<file path="config.mk">
export PLATFORM = asap7
export DESIGN_NAME = calc_entry_core_flat
export DESIGN_NICKNAME = d
export VERILOG_FILES = /design/src/rtl/calc_entry_if.sv /design/src/rtl/calc_entry_core.sv /design/src/flat_wrapper.sv
export SDC_FILE = /design/constraint.sdc
export NUM_CORES = 1
export LEC_CHECK = 0
export BUFFER_PORTS_ARGS = -buffer_cell BUFx3_ASAP7_75t_R
export CORE_ASPECT_RATIO = 0.6
export CORE_MARGIN = 3
export CORE_UTILIZATION = 60
export CORNER = TC
export CTS_BUF_LIST = BUFx4_ASAP7_75t_R
export DETAILED_ROUTE_END_ITERATION = 8
export PLACE_DENSITY = 0.89
export SYNTH_ARGS = -nofsm -noshare
export SYNTH_HDL_FRONTEND = slang
export SYNTH_SLANG_ARGS = --single-unit
</file>
<file path="constraint.sdc">
# times in ps, capacitances in fF
create_clock -name clk -period 690 [get_ports clk]
set_input_delay 103.5 -clock clk [delete_from_list [all_inputs] [get_ports clk]]
set_output_delay 103.5 -clock clk [all_outputs]
set_load 0.5 [all_outputs]
</file>
<file path="src/rtl/calc_entry_if.sv">
// Keypad-to-display bundle for the calculator entry core: key level/code in, display and status out.
interface calc_entry_if #(
    parameter int unsigned WIDTH = 10
);
    logic             key_pressed;
    logic [3:0]       keycode;
    logic [WIDTH-1:0] display_value;
    logic             overflow;
    logic             busy;
    logic [1:0]       op_pending;
    logic [2:0]       state_code;
    logic [7:0]       keypress_count;

    modport master (
        output key_pressed, keycode,
        input  display_value, overflow, busy, op_pending, state_code, keypress_count
    );

    modport slave (
        input  key_pressed, keycode,
        output display_value, overflow, busy, op_pending, state_code, keypress_count
    );
endinterface

</file>
<file path="src/rtl/calc_entry_core.sv">
// Digit-entry and arithmetic engine: edge-detects keypad presses, builds decimal operands,
// and evaluates add/sub/shift-add multiply with overflow trapping into an ERROR state.
module calc_entry_core #(
    parameter int unsigned WIDTH      = 10,
    parameter int unsigned MAX_DIGITS = 3,
    parameter int unsigned MAX_VALUE  = 999
) (
    input  logic         clk,
    input  logic         rst_n,
    calc_entry_if.slave  bus
);
    localparam int unsigned PW = 2 * WIDTH;
    localparam int unsigned DW = $clog2(MAX_DIGITS + 1);
    localparam int unsigned CW = (WIDTH > 1) ? $clog2(WIDTH) : 1;

    localparam logic [2:0] S_ENTRY_A = 3'd0;
    localparam logic [2:0] S_ENTRY_B = 3'd1;
    localparam logic [2:0] S_EXEC    = 3'd2;
    localparam logic [2:0] S_RESULT  = 3'd3;
    localparam logic [2:0] S_ERROR   = 3'd4;

    localparam logic [1:0] OP_NONE = 2'd0;
    localparam logic [1:0] OP_ADD  = 2'd1;
    localparam logic [1:0] OP_SUB  = 2'd2;
    localparam logic [1:0] OP_MUL  = 2'd3;

    localparam logic [3:0] K_EQ  = 4'hD;
    localparam logic [3:0] K_CE  = 4'hE;
    localparam logic [3:0] K_AC  = 4'hF;

    logic [2:0]       state_q, state_d;
    logic             prev_q;
    logic [WIDTH-1:0] entry_q, entry_d;
    logic [DW-1:0]    digits_q, digits_d;
    logic [WIDTH-1:0] acc_q, acc_d;
    logic [1:0]       op_q, op_d;
    logic [1:0]       next_op_q, next_op_d;
    logic             chain_q, chain_d;
    logic [PW-1:0]    prod_q, prod_d;
    logic [PW-1:0]    mcand_q, mcand_d;
    logic [WIDTH-1:0] mplier_q, mplier_d;
    logic [CW-1:0]    cnt_q, cnt_d;
    logic [7:0]       count_q, count_d;
    logic [WIDTH-1:0] display_q, display_d;
    logic             overflow_q, busy_q;

    logic             key_ev_c;
    logic             is_digit_c, is_op_c;
    logic [1:0]       key_op_c;
    logic [WIDTH-1:0] digit_val_c;
    logic [WIDTH:0]   add_sum_c;
    logic [PW-1:0]    mul_sum_c;
    logic             exec_done_c, exec_err_c;
    logic [WIDTH-1:0] exec_res_c;

    // State and datapath registers
    always_ff @(posedge clk or negedge rst_n) begin
        if (!rst_n) begin
            state_q    <= S_ENTRY_A;
            prev_q     <= 1'b0;
            entry_q    <= '0;
            digits_q   <= '0;
            acc_q      <= '0;
            op_q       <= OP_NONE;
            next_op_q  <= OP_NONE;
            chain_q    <= 1'b0;
            prod_q     <= '0;
            mcand_q    <= '0;
            mplier_q   <= '0;
            cnt_q      <= '0;
            count_q    <= '0;
            display_q  <= '0;
            overflow_q <= 1'b0;
            busy_q     <= 1'b0;
        end else begin
            state_q    <= state_d;
            prev_q     <= bus.key_pressed;
            entry_q    <= entry_d;
            digits_q   <= digits_d;
            acc_q      <= acc_d;
            op_q       <= op_d;
            next_op_q  <= next_op_d;
            chain_q    <= chain_d;
            prod_q     <= prod_d;
            mcand_q    <= mcand_d;
            mplier_q   <= mplier_d;
            cnt_q      <= cnt_d;
            count_q    <= count_d;
            display_q  <= display_d;
            overflow_q <= (state_d == S_ERROR);
            busy_q     <= (state_d == S_EXEC);
        end
    end

    // Next-state, datapath and display logic
    always_comb begin
        state_d     = state_q;
        entry_d     = entry_q;
        digits_d    = digits_q;
        acc_d       = acc_q;
        op_d        = op_q;
        next_op_d   = next_op_q;
        chain_d     = chain_q;
        prod_d      = prod_q;
        mcand_d     = mcand_q;
        mplier_d    = mplier_q;
        cnt_d       = cnt_q;
        count_d     = count_q;
        display_d   = display_q;
        exec_done_c = 1'b0;
        exec_err_c  = 1'b0;
        exec_res_c  = acc_q;

        key_ev_c    = bus.key_pressed & ~prev_q;
        is_digit_c  = (bus.keycode <= 4'd9);
        is_op_c     = (bus.keycode >= 4'hA) && (bus.keycode <= 4'hC);
        key_op_c    = 2'(bus.keycode - 4'd9);
        digit_val_c = WIDTH'(bus.keycode);
        add_sum_c   = {1'b0, acc_q} + {1'b0, entry_q};
        mul_sum_c   = prod_q + (mplier_q[0] ? mcand_q : '0);

        if (state_q == S_EXEC) begin
            case (op_q)
                OP_ADD: begin
                    exec_done_c = 1'b1;
                    exec_err_c  = (add_sum_c > (WIDTH+1)'(MAX_VALUE));
                    exec_res_c  = add_sum_c[WIDTH-1:0];
                end
                OP_SUB: begin
                    exec_done_c = 1'b1;
                    exec_err_c  = (entry_q > acc_q);
                    exec_res_c  = acc_q - entry_q;
                end
                OP_MUL: begin
                    // One multiplier bit per cycle; the full-width product is checked at the end
                    prod_d      = mul_sum_c;
                    mcand_d     = mcand_q << 1;
                    mplier_d    = mplier_q >> 1;
                    cnt_d       = cnt_q + CW'(1);
                    exec_done_c = (cnt_q == CW'(WIDTH - 1));
                    exec_err_c  = (mul_sum_c > PW'(MAX_VALUE));
                    exec_res_c  = mul_sum_c[WIDTH-1:0];
                end
                default: exec_done_c = 1'b1;
            endcase

            if (exec_done_c) begin
                entry_d  = '0;
                digits_d = '0;
                if (exec_err_c) begin
                    state_d = S_ERROR;
                    op_d    = OP_NONE;
                end else begin
                    acc_d = exec_res_c;
                    if (chain_q) begin
                        op_d    = next_op_q;
                        state_d = S_ENTRY_B;
                    end else begin
                        op_d    = OP_NONE;
                        state_d = S_RESULT;
                    end
                end
            end
        end else if (key_ev_c) begin
            count_d = count_q + 8'd1;
            if (bus.keycode == K_AC) begin
                state_d   = S_ENTRY_A;
                entry_d   = '0;
                digits_d  = '0;
                acc_d     = '0;
                op_d      = OP_NONE;
                next_op_d = OP_NONE;
                chain_d   = 1'b0;
            end else begin
                case (state_q)
                    S_ENTRY_A, S_ENTRY_B: begin
                        if (is_digit_c) begin
                            if (digits_q < DW'(MAX_DIGITS)) begin
                                entry_d  = (entry_q << 3) + (entry_q << 1) + digit_val_c;
                                digits_d = digits_q + DW'(1);
                            end
                        end else if (bus.keycode == K_CE) begin
                            entry_d  = '0;
                            digits_d = '0;
                        end else if (is_op_c) begin
                            if (state_q == S_ENTRY_A) begin
                                acc_d    = entry_q;
                                entry_d  = '0;
                                digits_d = '0;
                                op_d     = key_op_c;
                                state_d  = S_ENTRY_B;
                            end else if (digits_q == '0) begin
                                op_d = key_op_c;
                            end else begin
                                next_op_d = key_op_c;
                                chain_d   = 1'b1;
                                state_d   = S_EXEC;
                            end
                        end else if (bus.keycode == K_EQ && state_q == S_ENTRY_B && digits_q != '0) begin
                            chain_d = 1'b0;
                            state_d = S_EXEC;
                        end
                    end
                    S_RESULT: begin
                        if (is_digit_c) begin
                            entry_d  = digit_val_c;
                            digits_d = DW'(1);
                            acc_d    = '0;
                            op_d     = OP_NONE;
                            state_d  = S_ENTRY_A;
                        end else if (is_op_c) begin
                            entry_d  = '0;
                            digits_d = '0;
                            op_d     = key_op_c;
                            state_d  = S_ENTRY_B;
                        end
                    end
                    default: ;
                endcase
            end

            if (state_d == S_EXEC) begin
                prod_d   = '0;
                mcand_d  = PW'(acc_q);
                mplier_d = entry_q;
                cnt_d    = '0;
            end
        end

        // Display follows the post-edge state so it updates on the same edge as the key event
        case (state_d)
            S_ENTRY_A: display_d = entry_d;
            S_ENTRY_B: display_d = (digits_d == '0) ? acc_d : entry_d;
            S_RESULT:  display_d = acc_d;
            S_ERROR:   display_d = '0;
            default:   display_d = display_q;
        endcase
    end

    assign bus.display_value  = display_q;
    assign bus.overflow       = overflow_q;
    assign bus.busy           = busy_q;
    assign bus.op_pending     = op_q;
    assign bus.state_code     = state_q;
    assign bus.keypress_count = count_q;

endmodule

</file>
<file path="src/flat_wrapper.sv">
// flat-port wrapper written by rule: the top's interface ports become plain ports
module calc_entry_core_flat 
#(
    parameter int unsigned WIDTH      = 10,
    parameter int unsigned MAX_DIGITS = 3,
    parameter int unsigned MAX_VALUE  = 999
)
  (clk, rst_n, bus_key_pressed, bus_keycode, bus_display_value, bus_overflow, bus_busy, bus_op_pending, bus_state_code, bus_keypress_count);
  calc_entry_if #(.WIDTH(WIDTH)) bus_i ();
  input  logic clk;
  input  logic rst_n;
  input wire logic [$bits(bus_i.key_pressed)-1:0] bus_key_pressed;
  input wire logic [$bits(bus_i.keycode)-1:0] bus_keycode;
  output wire logic [$bits(bus_i.display_value)-1:0] bus_display_value;
  output wire logic [$bits(bus_i.overflow)-1:0] bus_overflow;
  output wire logic [$bits(bus_i.busy)-1:0] bus_busy;
  output wire logic [$bits(bus_i.op_pending)-1:0] bus_op_pending;
  output wire logic [$bits(bus_i.state_code)-1:0] bus_state_code;
  output wire logic [$bits(bus_i.keypress_count)-1:0] bus_keypress_count;
  assign bus_i.key_pressed = bus_key_pressed;
  assign bus_i.keycode = bus_keycode;
  assign bus_display_value = bus_i.display_value;
  assign bus_overflow = bus_i.overflow;
  assign bus_busy = bus_i.busy;
  assign bus_op_pending = bus_i.op_pending;
  assign bus_state_code = bus_i.state_code;
  assign bus_keypress_count = bus_i.keypress_count;
  calc_entry_core #(.WIDTH(WIDTH), .MAX_DIGITS(MAX_DIGITS), .MAX_VALUE(MAX_VALUE)) u_core (.clk(clk), .rst_n(rst_n), .bus(bus_i));
endmodule
</file>
# Word level (Yosys, flattened, before mapping)
# Cells that the tools add are included.
# op_classes
n_addsub	9
order_cmp	7
eq_ne	28
muxes	105
bitwise_logic	3
n_reduce_logical	21
# ops
op	n
10-bit two-way mux	26
20-bit two-way mux	9
2-bit two-way mux	32
3-bit two-way mux	15
10-bit one-hot mux with 2 select lines	2
10-bit one-hot mux with 4 select lines	1
10-bit one-hot mux with 3 select lines	1
8-bit AND reduction	3
20-bit adder	1
20-bit by 10-bit greater-than comparator with 1-bit output, second input constant	1
4-bit equality test, second input constant	4
4-bit two-way mux	4
3-bit by 2-bit equality test with 1-bit output, second input constant	5
10-bit by 10-bit adder with 11-bit output	1
11-bit by 10-bit greater-than comparator with 1-bit output, second input constant	1
1-bit two-way mux	11
10-bit adder	1
10-bit by 4-bit adder with 10-bit output	1
10-bit greater-than comparator	1
5-bit by 1-bit != test with 1-bit output, second input constant	2
2-bit nonzero test	5
10-bit subtractor	1
8-bit by 1-bit adder with 8-bit output, second input constant	1
4-bit <= comparator, second input constant	2
28 further kinds	42
# totals
ff_bits	105
in_bits	7
output_inout_bits	25

# Logic depth before layout (Yosys ltp)
# Gate-level depths: netlist of run 1.
# logic_depth
depth_word	15
depth_mapped	19

# Least setup slack after synthesis of run 1
# OpenSTA, ideal clock, no wires.
# synth_path
kind	register -> register
start	register u_core.mplier_q[0]
end	register u_core.display_q[6] (netlist: u_core.bus.display_value[6])
arrival_time_ps	637.7
required_ps	668.8
path_slack_ps	31.1
stages_incl_launch_ff	19
period_less_slack_ps	658.9
cell_sequence	DFFASRHQNx1 > BUFx6f > BUFx6f > BUFx4f > BUFx3 > BUFx3 > OR2x2 > FAx1 > AO32x1 > OR3x1 > AO21x1 > AO211x2 > OA211x2 > AND4x1 > AND5x2 > AOI21x1 > NAND2x1 > AND2x2 > AO221x1
# synth_via
elab_chain_cells	10
elab_cells_between_ends	19
classes_between	1 x add/sub; 1 x order compare; 3 x eq/ne; 12 x mux; 2 x reduce/logical
# synth_rtl
item	line_no	source
from (decl)	calc_entry_core.sv:41	logic [WIDTH-1:0] mplier_q, mplier_d;
from (signal assigned)	calc_entry_core.sv:86	mplier_q <= mplier_d;
20-bit two-way mux (*)	calc_entry_core.sv:120	mul_sum_c = prod_q + (mplier_q[0] ? mcand_q : '0);
20-bit adder (*)	calc_entry_core.sv:120	
20-bit by 10-bit greater-than comparator with 1-bit output	calc_entry_core.sv:141	exec_err_c = (mul_sum_c > PW'(MAX_VALUE));
1-bit one-hot mux with 3 select lines	calc_entry_core.sv:123	case (op_q)
1-bit two-way mux	calc_entry_core.sv:122	if (state_q == S_EXEC) begin
3-bit two-way mux / 10-bit two-way mux (equally long branches)	calc_entry_core.sv:150	if (exec_err_c) begin
3-bit two-way mux / 10-bit two-way mux (equally long branches)	calc_entry_core.sv:147	if (exec_done_c) begin
3-bit two-way mux / 10-bit two-way mux (equally long branches)	calc_entry_core.sv:122	
3-bit equality test, or another cell as far along	calc_entry_core.sv:231	case (state_d)
10-bit one-hot mux with 4 select lines / 4-bit nonzero test (equally long branches)	-	
to (signal assigned)	calc_entry_core.sv:89	display_q <= display_d;
to (decl)	calc_entry_core.sv:44	logic [WIDTH-1:0] display_q, display_d;
# Mark *: on every way between the ends. The rest lies on a longest branch, timed or not. The select of a mux whose other input is x is not followed.
# A chain may end at the register's enable or synchronous reset.

# Worst setup path after layout of run 1
# layout_path
start	register u_core.entry_q[0]
end	register u_core.display_q[8] (netlist: u_core.bus.display_value[8])
# layout_via
elab_chain_cells	10
elab_cells_between_ends	28
classes_between	4 x add/sub; 2 x order compare; 3 x eq/ne; 17 x mux; 2 x reduce/logical
# layout_rtl
item	line_no	source
from (decl)	calc_entry_core.sv:33	logic [WIDTH-1:0] entry_q, entry_d;
from (signal assigned)	calc_entry_core.sv:78	entry_q <= entry_d;
10-bit adder	calc_entry_core.sv:179	entry_d = (entry_q << 3) + (entry_q << 1) + digit_val_c;
10-bit by 4-bit adder with 10-bit output	calc_entry_core.sv:179	
10-bit two-way mux	calc_entry_core.sv:178	if (digits_q < DW'(MAX_DIGITS)) begin
10-bit two-way mux	calc_entry_core.sv:177	if (is_digit_c) begin
10-bit one-hot mux with 2 select lines	calc_entry_core.sv:175	case (state_q)
10-bit two-way mux	calc_entry_core.sv:166	if (bus.keycode == K_AC) begin
10-bit two-way mux	calc_entry_core.sv:164	end else if (key_ev_c) begin
10-bit two-way mux	calc_entry_core.sv:122	
10-bit two-way mux	calc_entry_core.sv:233	S_ENTRY_B: display_d = (digits_d == '0) ? acc_d : entry_d;
10-bit one-hot mux with 4 select lines	calc_entry_core.sv:231	
# Parallel ways exist; a longest one is shown, timed or not. The select of a mux whose other input is x is not followed.

==> impl_metrics.tcl, run 1 <==
set metrics [dict create \
    htreeDepth 3 \
    grt_use_m2_pct 20.8 \
    reg2regPathDepth 17 \
    period_needed_ps 664 \
    io-pin-count 32 \
    min_path_cells 1 \
    grt_max_degree 64 \
    rows 42 \
    via_per_inst 8.67 \
    fmax_mhz 1510 \
    cts_inserted_buffers 9 \
    clock_latency_ps 70 \
    regToRegEndpoint "u_core.bus.display_value[8]" \
    grt-busiest-layer "M2" \
    ys_seq_area_share_pct 29.4 \
    grt_use_total_pct 7.92 \
    drv_slew 0 \
    cts_sinks 105 \
    layout_common_cells "DFFASRHQNx1 (105), TIEHIx1 (105), INVx1 (96)" \
    synth_ff_type "DFFASRHQNx1" \
    rsz0062_at_grt "no" \
    hold_end "u_core.prev_q" \
    ant_nets 0 \
    syn-cell-area_sq_um 135 \
    via_count 10200 \
    hpwl_um 2280 \
    setup_ws_ps 25.7 \
    final_nets 1098 \
    async_flop_share_pct 100 \
    maxCapViolCount 0 \
    initial_utilization_pct 61.7 \
    critPathCaptureType "flop" \
    worst_pin_slew_ps 242 \
    grt_util_m3_pct 13.4 \
    p_per_area_mw_per_mm2 11000 \
    coreArea_sq_um 219 \
    grt_pass1_wl_um 4620 \
    antennaDiodeCount 0 \
    drtIter0Drc 348 \
    cts_buffer_depth 2 \
    syn_to_final_growth_pct 4.96 \
    dieWidth_um 25.4 \
    start_kind "flop" \
    grt_pass1_vias 8578 \
    wire_per_inst_um 2.54 \
    holdWs_ps 31.1 \
    crit_arrival_ps 717 \
    fin_setup_tns_ps 0 \
    r2r_slack_ps 26 \
    status "completed" \
    drc 0 \
    holdCritPathClass "in2reg" \
    path_class "reg2reg" \
    grt-ovfl-total 0 \
    synth-seq-cells 105 \
    power.leakage_nw 102 \
    critPathMaxFanout 9 \
    pre_cts_slack_ps 28.6 \
    drive_above_1_share_pct 33.1 \
    slew_headroom_pct 24.5 \
    cts-root-buf "BUFx4" \
    reg2reg_from "u_core.entry_q[0]" \
    setup_viol 0 \
    peakVddDrop_v 0.00368 \
    cts_tree "done" \
    synthCells 993 \
    numPortBuffers 31 \
    hold_start "bus_key_pressed" \
    dr.pass1.iters 4 \
    dieHeight_um 17.6 \
    worst_clock_skew_ps 5.63 \
    finalWirelength_um 2980 \
    synth_cell_types 47 \
    clk_pin_slew_worst_paths_ps 29 \
    gp_congestion 0.592 \
    yosys_warnings 1 \
    hold_viol 0 \
    use_m4_pct 3.39 \
    period_share_pct 96.3 \
    die_area_sq_um 447 \
    required_ps 742 \
    syn-mean-instance-area_sq_um 0.136 \
]
-- registers in the layout (all words and copies together), names as in the netlist, 3 cells and up --
signal,count
u_core.mcand_q,20
u_core.cnt_q,4
u_core.mplier_q,10
u_core.bus.keypress_count,8
u_core.bus.display_value,10
u_core.acc_q,10
u_core.entry_q,10
u_core.bus.state_code,3
u_core.prod_q,20
-- worst max path at each step --
stage	to	slack, ps	startpoint	cells past startpoint
2_1_floorplan	u_core.bus.display_value[6]	31	u_core.mplier_q[0]	18
3_3_place_gp	u_core.bus.display_value[3]	39	u_core.entry_q[1]	18
3_5_place_dp	u_core.bus.display_value[3]	29	u_core.entry_q[1]	18
4_1_cts	u_core.bus.display_value[1]	23	u_core.entry_q[1]	18
5_1_grt	u_core.bus.display_value[8]	12	u_core.entry_q[0]	17
6_report	u_core.bus.display_value[8]	26	u_core.entry_q[0]	17
-- stage by stage --
| step | total power [mW] | instances | instance area (sq um) | util, % |
|---|---|---|---|---|
| detailed placement | 1.46 | 1155 | 140 | 64.1 |
| floorplan | 1.35 | 1097 | 140 | - |
| global route | 1.61 | 1171 | 142 | 64.7 |
| global placement | 1.45 | 1155 | 140 | 64.1 |
| finish | 1.56 | 1171 | 142 | 64.7 |
| CTS | 1.55 | 1171 | 142 | 64.7 |
-- routing by layer --
layer / vias up / wire length, um
M7: - / 0
M6: 0 / 0
M5: 2 / 42
M4: 54 / 590
M3: 1028 / 1270
M2: 5517 / 1080
M1: 3551 / -
-- where the power goes --
group,switching (mW),internal [mW],total [mW]
Combinational,0.524,0.543,1.07
Sequential,0.136,0.265,0.401
Clock,0.0599,0.0330,0.0929
Total,0.720,0.841,1.56
-- layout make-up --
| cell class | instances | area [sq um] |
|---|---|---|
| multi-input combinational | 718 | 85.4 |
| fill | 1025 | 77.3 |
| sequential | 105 | 39.8 |
| tie | 105 | 4.59 |
| inverter | 98 | 4.32 |
| timing repair buffer | 45 | 3.94 |
| tap | 84 | 2.45 |
| clock buffer | 12 | 1.22 |
| clock inverter | 4 | 0.248 |
-- synth_stat cells (2+ instances only) --
library cell	count	area (sq um)
AND5x2	2	0.583
OA33x2	3	0.437
BUFx3	9	0.787
XOR2x2	29	4.65
NAND2x1	38	3.32
OA211x2	14	1.63
AND4x1	8	0.816
XNOR2x2	60	9.62
AOI21x1	26	3.03
AO221x1	19	2.77
AND3x1	49	4.29
MAJx2	29	3.81
OA21x2	36	3.67
AO22x1	14	1.84
OAI21x1	50	5.83
NOR3x1	3	0.481
OAI22x1	16	2.33
FAx1	9	1.84
NAND3x1	10	1.60
NOR2x1	39	3.41
AND5x1	2	0.233
BUFx2	56	4.08
AOI211x1	3	0.525
AOI22x1	2	0.292
INVx1	97	4.24
OR3x1	34	2.97
OA22x2	21	3.06
AO211x2	5	1.17
AO21x1	63	5.51
AO32x1	24	2.80
AO222x2	5	0.875
OA31x2	6	1.31
AO31x2	9	2.10
DFFASRHQNx1	105	39.8
OR2x2	32	2.80
XNOR2x1	4	0.700
BUFx6f	5	0.729
OR4x1	6	0.612
AND2x2	43	3.76
-- cell families (layout without fill, tap and decap cells) --
family	count (synthesis)	count (layout)	synth area share (%)
buf+inv	169	159	7.41
simple gates	269	269	18.7
xor+xnor	93	93	11.1
flops	105	105	29.4
fa+ha+maj	38	38	4.17
compound gates	318	318	29.2
other cells	1	105	0.0323
-- critical path: stages (launching register included) --
cell,delay (ps)
DFFASRHQNx1,72
INVx1,29
AND2x2,29
FAx1,22
MAJx2,35
MAJx2,32
MAJx2,30
MAJx2,31
MAJx2,30
MAJx2,29
FAx1,29
MAJx2,35
AOI221x1,44
AO21x1,41
AOI21x1,40
OR2x2,51
AND2x2,32
AO221x1,30
-- what timing repair did --
action,4_1_cts,5_1_grt
setup endpoints to repair,0,8
gates resized for setup,0,1
hold buffers,0,0
setup buffers,0,0
No activity file was read; power rests on OpenSTA's default activity.
==> run 2: changes to the inputs <==
Settings changed: CORE_MARGIN 3 to default, CORE_UTILIZATION 60 to 45, PLACE_DENSITY 0.89 to 0.73.
==> run 2 against run 1 <==
Effect of this change: sequential cell count unchanged; critical path depth up 1; first-iteration DRC count down 3.7%; die area down 16%; largest cell class unchanged.
==> impl_metrics.tcl, run 2 (synthesized netlist as in run 1, its figures left out) <==
set metrics [dict create \
    grt_pass1_wl_um 4620 \
    reg2reg_from "u_core.entry_q[1]" \
    reg2regPathDepth 18 \
    power.leakage_nw 103 \
    fin_setup_tns_ps 0 \
    drtIter0Drc 335 \
    via_per_inst 8.46 \
    holdWs_ps 28.0 \
    nFillCells 1474 \
    rows 49 \
    crit_arrival_ps 715 \
    cts_inserted_buffers 9 \
    grt_pass1_vias 8394 \
    fmax_mhz 1510 \
    drive_above_1_share_pct 33.2 \
    clkPwrFrac_pct 5.8 \
    gp_congestion 0.599 \
    required_ps 744 \
    coreArea_sq_um 295 \
    p_per_area_mw_per_mm2 11000 \
    critical_path.max_stage_delay_ps 65 \
    slew_headroom_pct 36.9 \
    status "completed" \
    dr.pass1.iters 5 \
    slowest_stage "DFFASRHQNx1" \
    worst_clock_skew_ps 5.22 \
    initial_utilization_pct 45.8 \
    layout_common_cells "DFFASRHQNx1 (105), TIEHIx1 (105), INVx1 (97)" \
    dieWidth_um 24.4 \
    hold_start "bus_key_pressed" \
    ant_nets 0 \
    period_share_pct 95.8 \
    cts_buffer_depth 2 \
    multiInputGateArea_sq_um 85.4 \
    critPathMaxFanout 9 \
    period_needed_ps 661 \
    grt-ovfl-total 0 \
    switchingPower_mw 0.726 \
    dieHeight_um 15.4 \
    die_area_sq_um 376 \
    grt_max_degree 58 \
    hold_viol 0 \
    clk_pin_slew_worst_paths_ps 31 \
    regToRegEndpoint "u_core.bus.display_value[8]" \
    r2r_slack_ps 29 \
    syn_to_final_growth_pct 5.52 \
    cts_setup_buffers 0 \
    wire_per_inst_um 2.56 \
    io-pin-count 32 \
    hold_end "u_core.prev_q" \
    htreeDepth 3 \
    maxCapViolCount 0 \
    setup_viol 0 \
    finalWirelength_um 3040 \
    path_class "reg2reg" \
    pwr-share-seq_pct 25.3 \
    cts_sinks 105 \
    peakVddDrop_v 0.00288 \
    cts-root-buf "BUFx4" \
    cp_top_family "adder cells" \
    hold_buffers 0 \
    swShare_pct 46.2 \
    post_cts_resized 0 \
    register_area_sq_um 39.8 \
    cp_cell_sequence "INVx1 -> FAx1 -> INVx1 -> FAx1 -> FAx1 -> INVx1 -> MAJx2 -> MAJx2 -> XOR2x2 -> OA211x2 -> AND5x1 -> AOI221x1 -> BUFx6f -> AO21x1 -> AOI21x1 -> OR2x2 -> AND2x2 -> AO221x1" \
    internal-power_mw 0.845 \
    cts_tree "done" \
    drv_slew 0 \
    top_regs "u_core.mcand_q x20, u_core.prod_q x20" \
    hpwl_um 2280 \
    rsz0062_at_grt "no" \
    final_nets 1102 \
    critPathCaptureType "flop" \
    worst_pin_slew_ps 202 \
    grt_use_total_pct 9.66 \
    via_count 10100 \
    min_path_cells 1 \
    pwr-share-comb_pct 68.8 \
    numPortBuffers 31 \
    holdCritPathClass "in2reg" \
    clock_latency_ps 71 \
    start_kind "flop" \
    drc 0 \
    path_buf_inv 4 \
    antennaDiodeCount 0 \
]
-- run 2: cell types whose count changed in the layout (fill, tap and decap cells not counted) --
cell / change
BUFx3: +2
BUFx6f: +2
BUFx4: -1
INVx1: +1
INVx2: -1
-- run 2: cell type report --
| cell class | count | area share [%] |
|---|---|---|
| well taps | 98 | 2.00 |
| flip-flops and latches | 105 | 27.9 |
| multi-input cells | 718 | 59.8 |
| clock buffers | 11 | 0.787 |
| tie cells | 105 | 3.22 |
| clock inverters | 4 | 0.174 |
| inverters | 98 | 3.01 |
| repair buffers | 49 | 3.09 |
-- run 2: metrics by stage --
| step | utilization, % | power [mW] | instances | setup slack [ps] | area, sq um |
|---|---|---|---|---|---|
| finish | 48.4 | 1.57 | 1188 | 28.7 | 143 |
| global route | 48.4 | 1.62 | 1188 | 5.89 | 143 |
| global placement | 47.8 | 1.46 | 1170 | 23.8 | 141 |
| CTS | 48.3 | 1.55 | 1185 | 7.89 | 142 |
| floorplan | - | 1.35 | 1097 | 31.1 | 140 |
| detailed placement | 47.8 | 1.46 | 1170 | 14.1 | 141 |
-- run 2: worst max path at each step --
| stage | from | end | slack [ps] | depth (start not counted) |
|---|---|---|---|---|
| after floorplan | u_core.mplier_q[0] | u_core.bus.display_value[6] | 31 | 18 |
| after global placement | u_core.entry_q[1] | u_core.bus.display_value[7] | 24 | 17 |
| after detailed placement | u_core.entry_q[1] | u_core.bus.display_value[2] | 14 | 17 |
| after CTS | u_core.entry_q[1] | u_core.bus.display_value[6] | 8 | 17 |
| after global routing | u_core.entry_q[1] | u_core.bus.display_value[3] | 6 | 18 |
| final | u_core.entry_q[1] | u_core.bus.display_value[8] | 29 | 18 |
-- run 2: metal layers --
| metal | track usage [%] | wire length [um] |
|---|---|---|
| M7 | 0 | 0 |
| M6 | 0 | 0 |
| M5 | 1.34 | 31 |
| M4 | 3.57 | 489 |
| M3 | 15.0 | 1230 |
| M2 | 28.0 | 1290 |
-- run 2: power groups by stage --
stage / Sequential (mW) / Combinational (mW) / Clock, mW
2_1_floorplan: 0.327 / 1.03 / 0
3_5_place_dp: 0.402 / 1.06 / 0
3_3_place_gp: 0.402 / 1.05 / 0
5_1_grt: 0.405 / 1.12 / 0.0972
4_1_cts: 0.397 / 1.06 / 0.0920
6_report: 0.398 / 1.08 / 0.0914
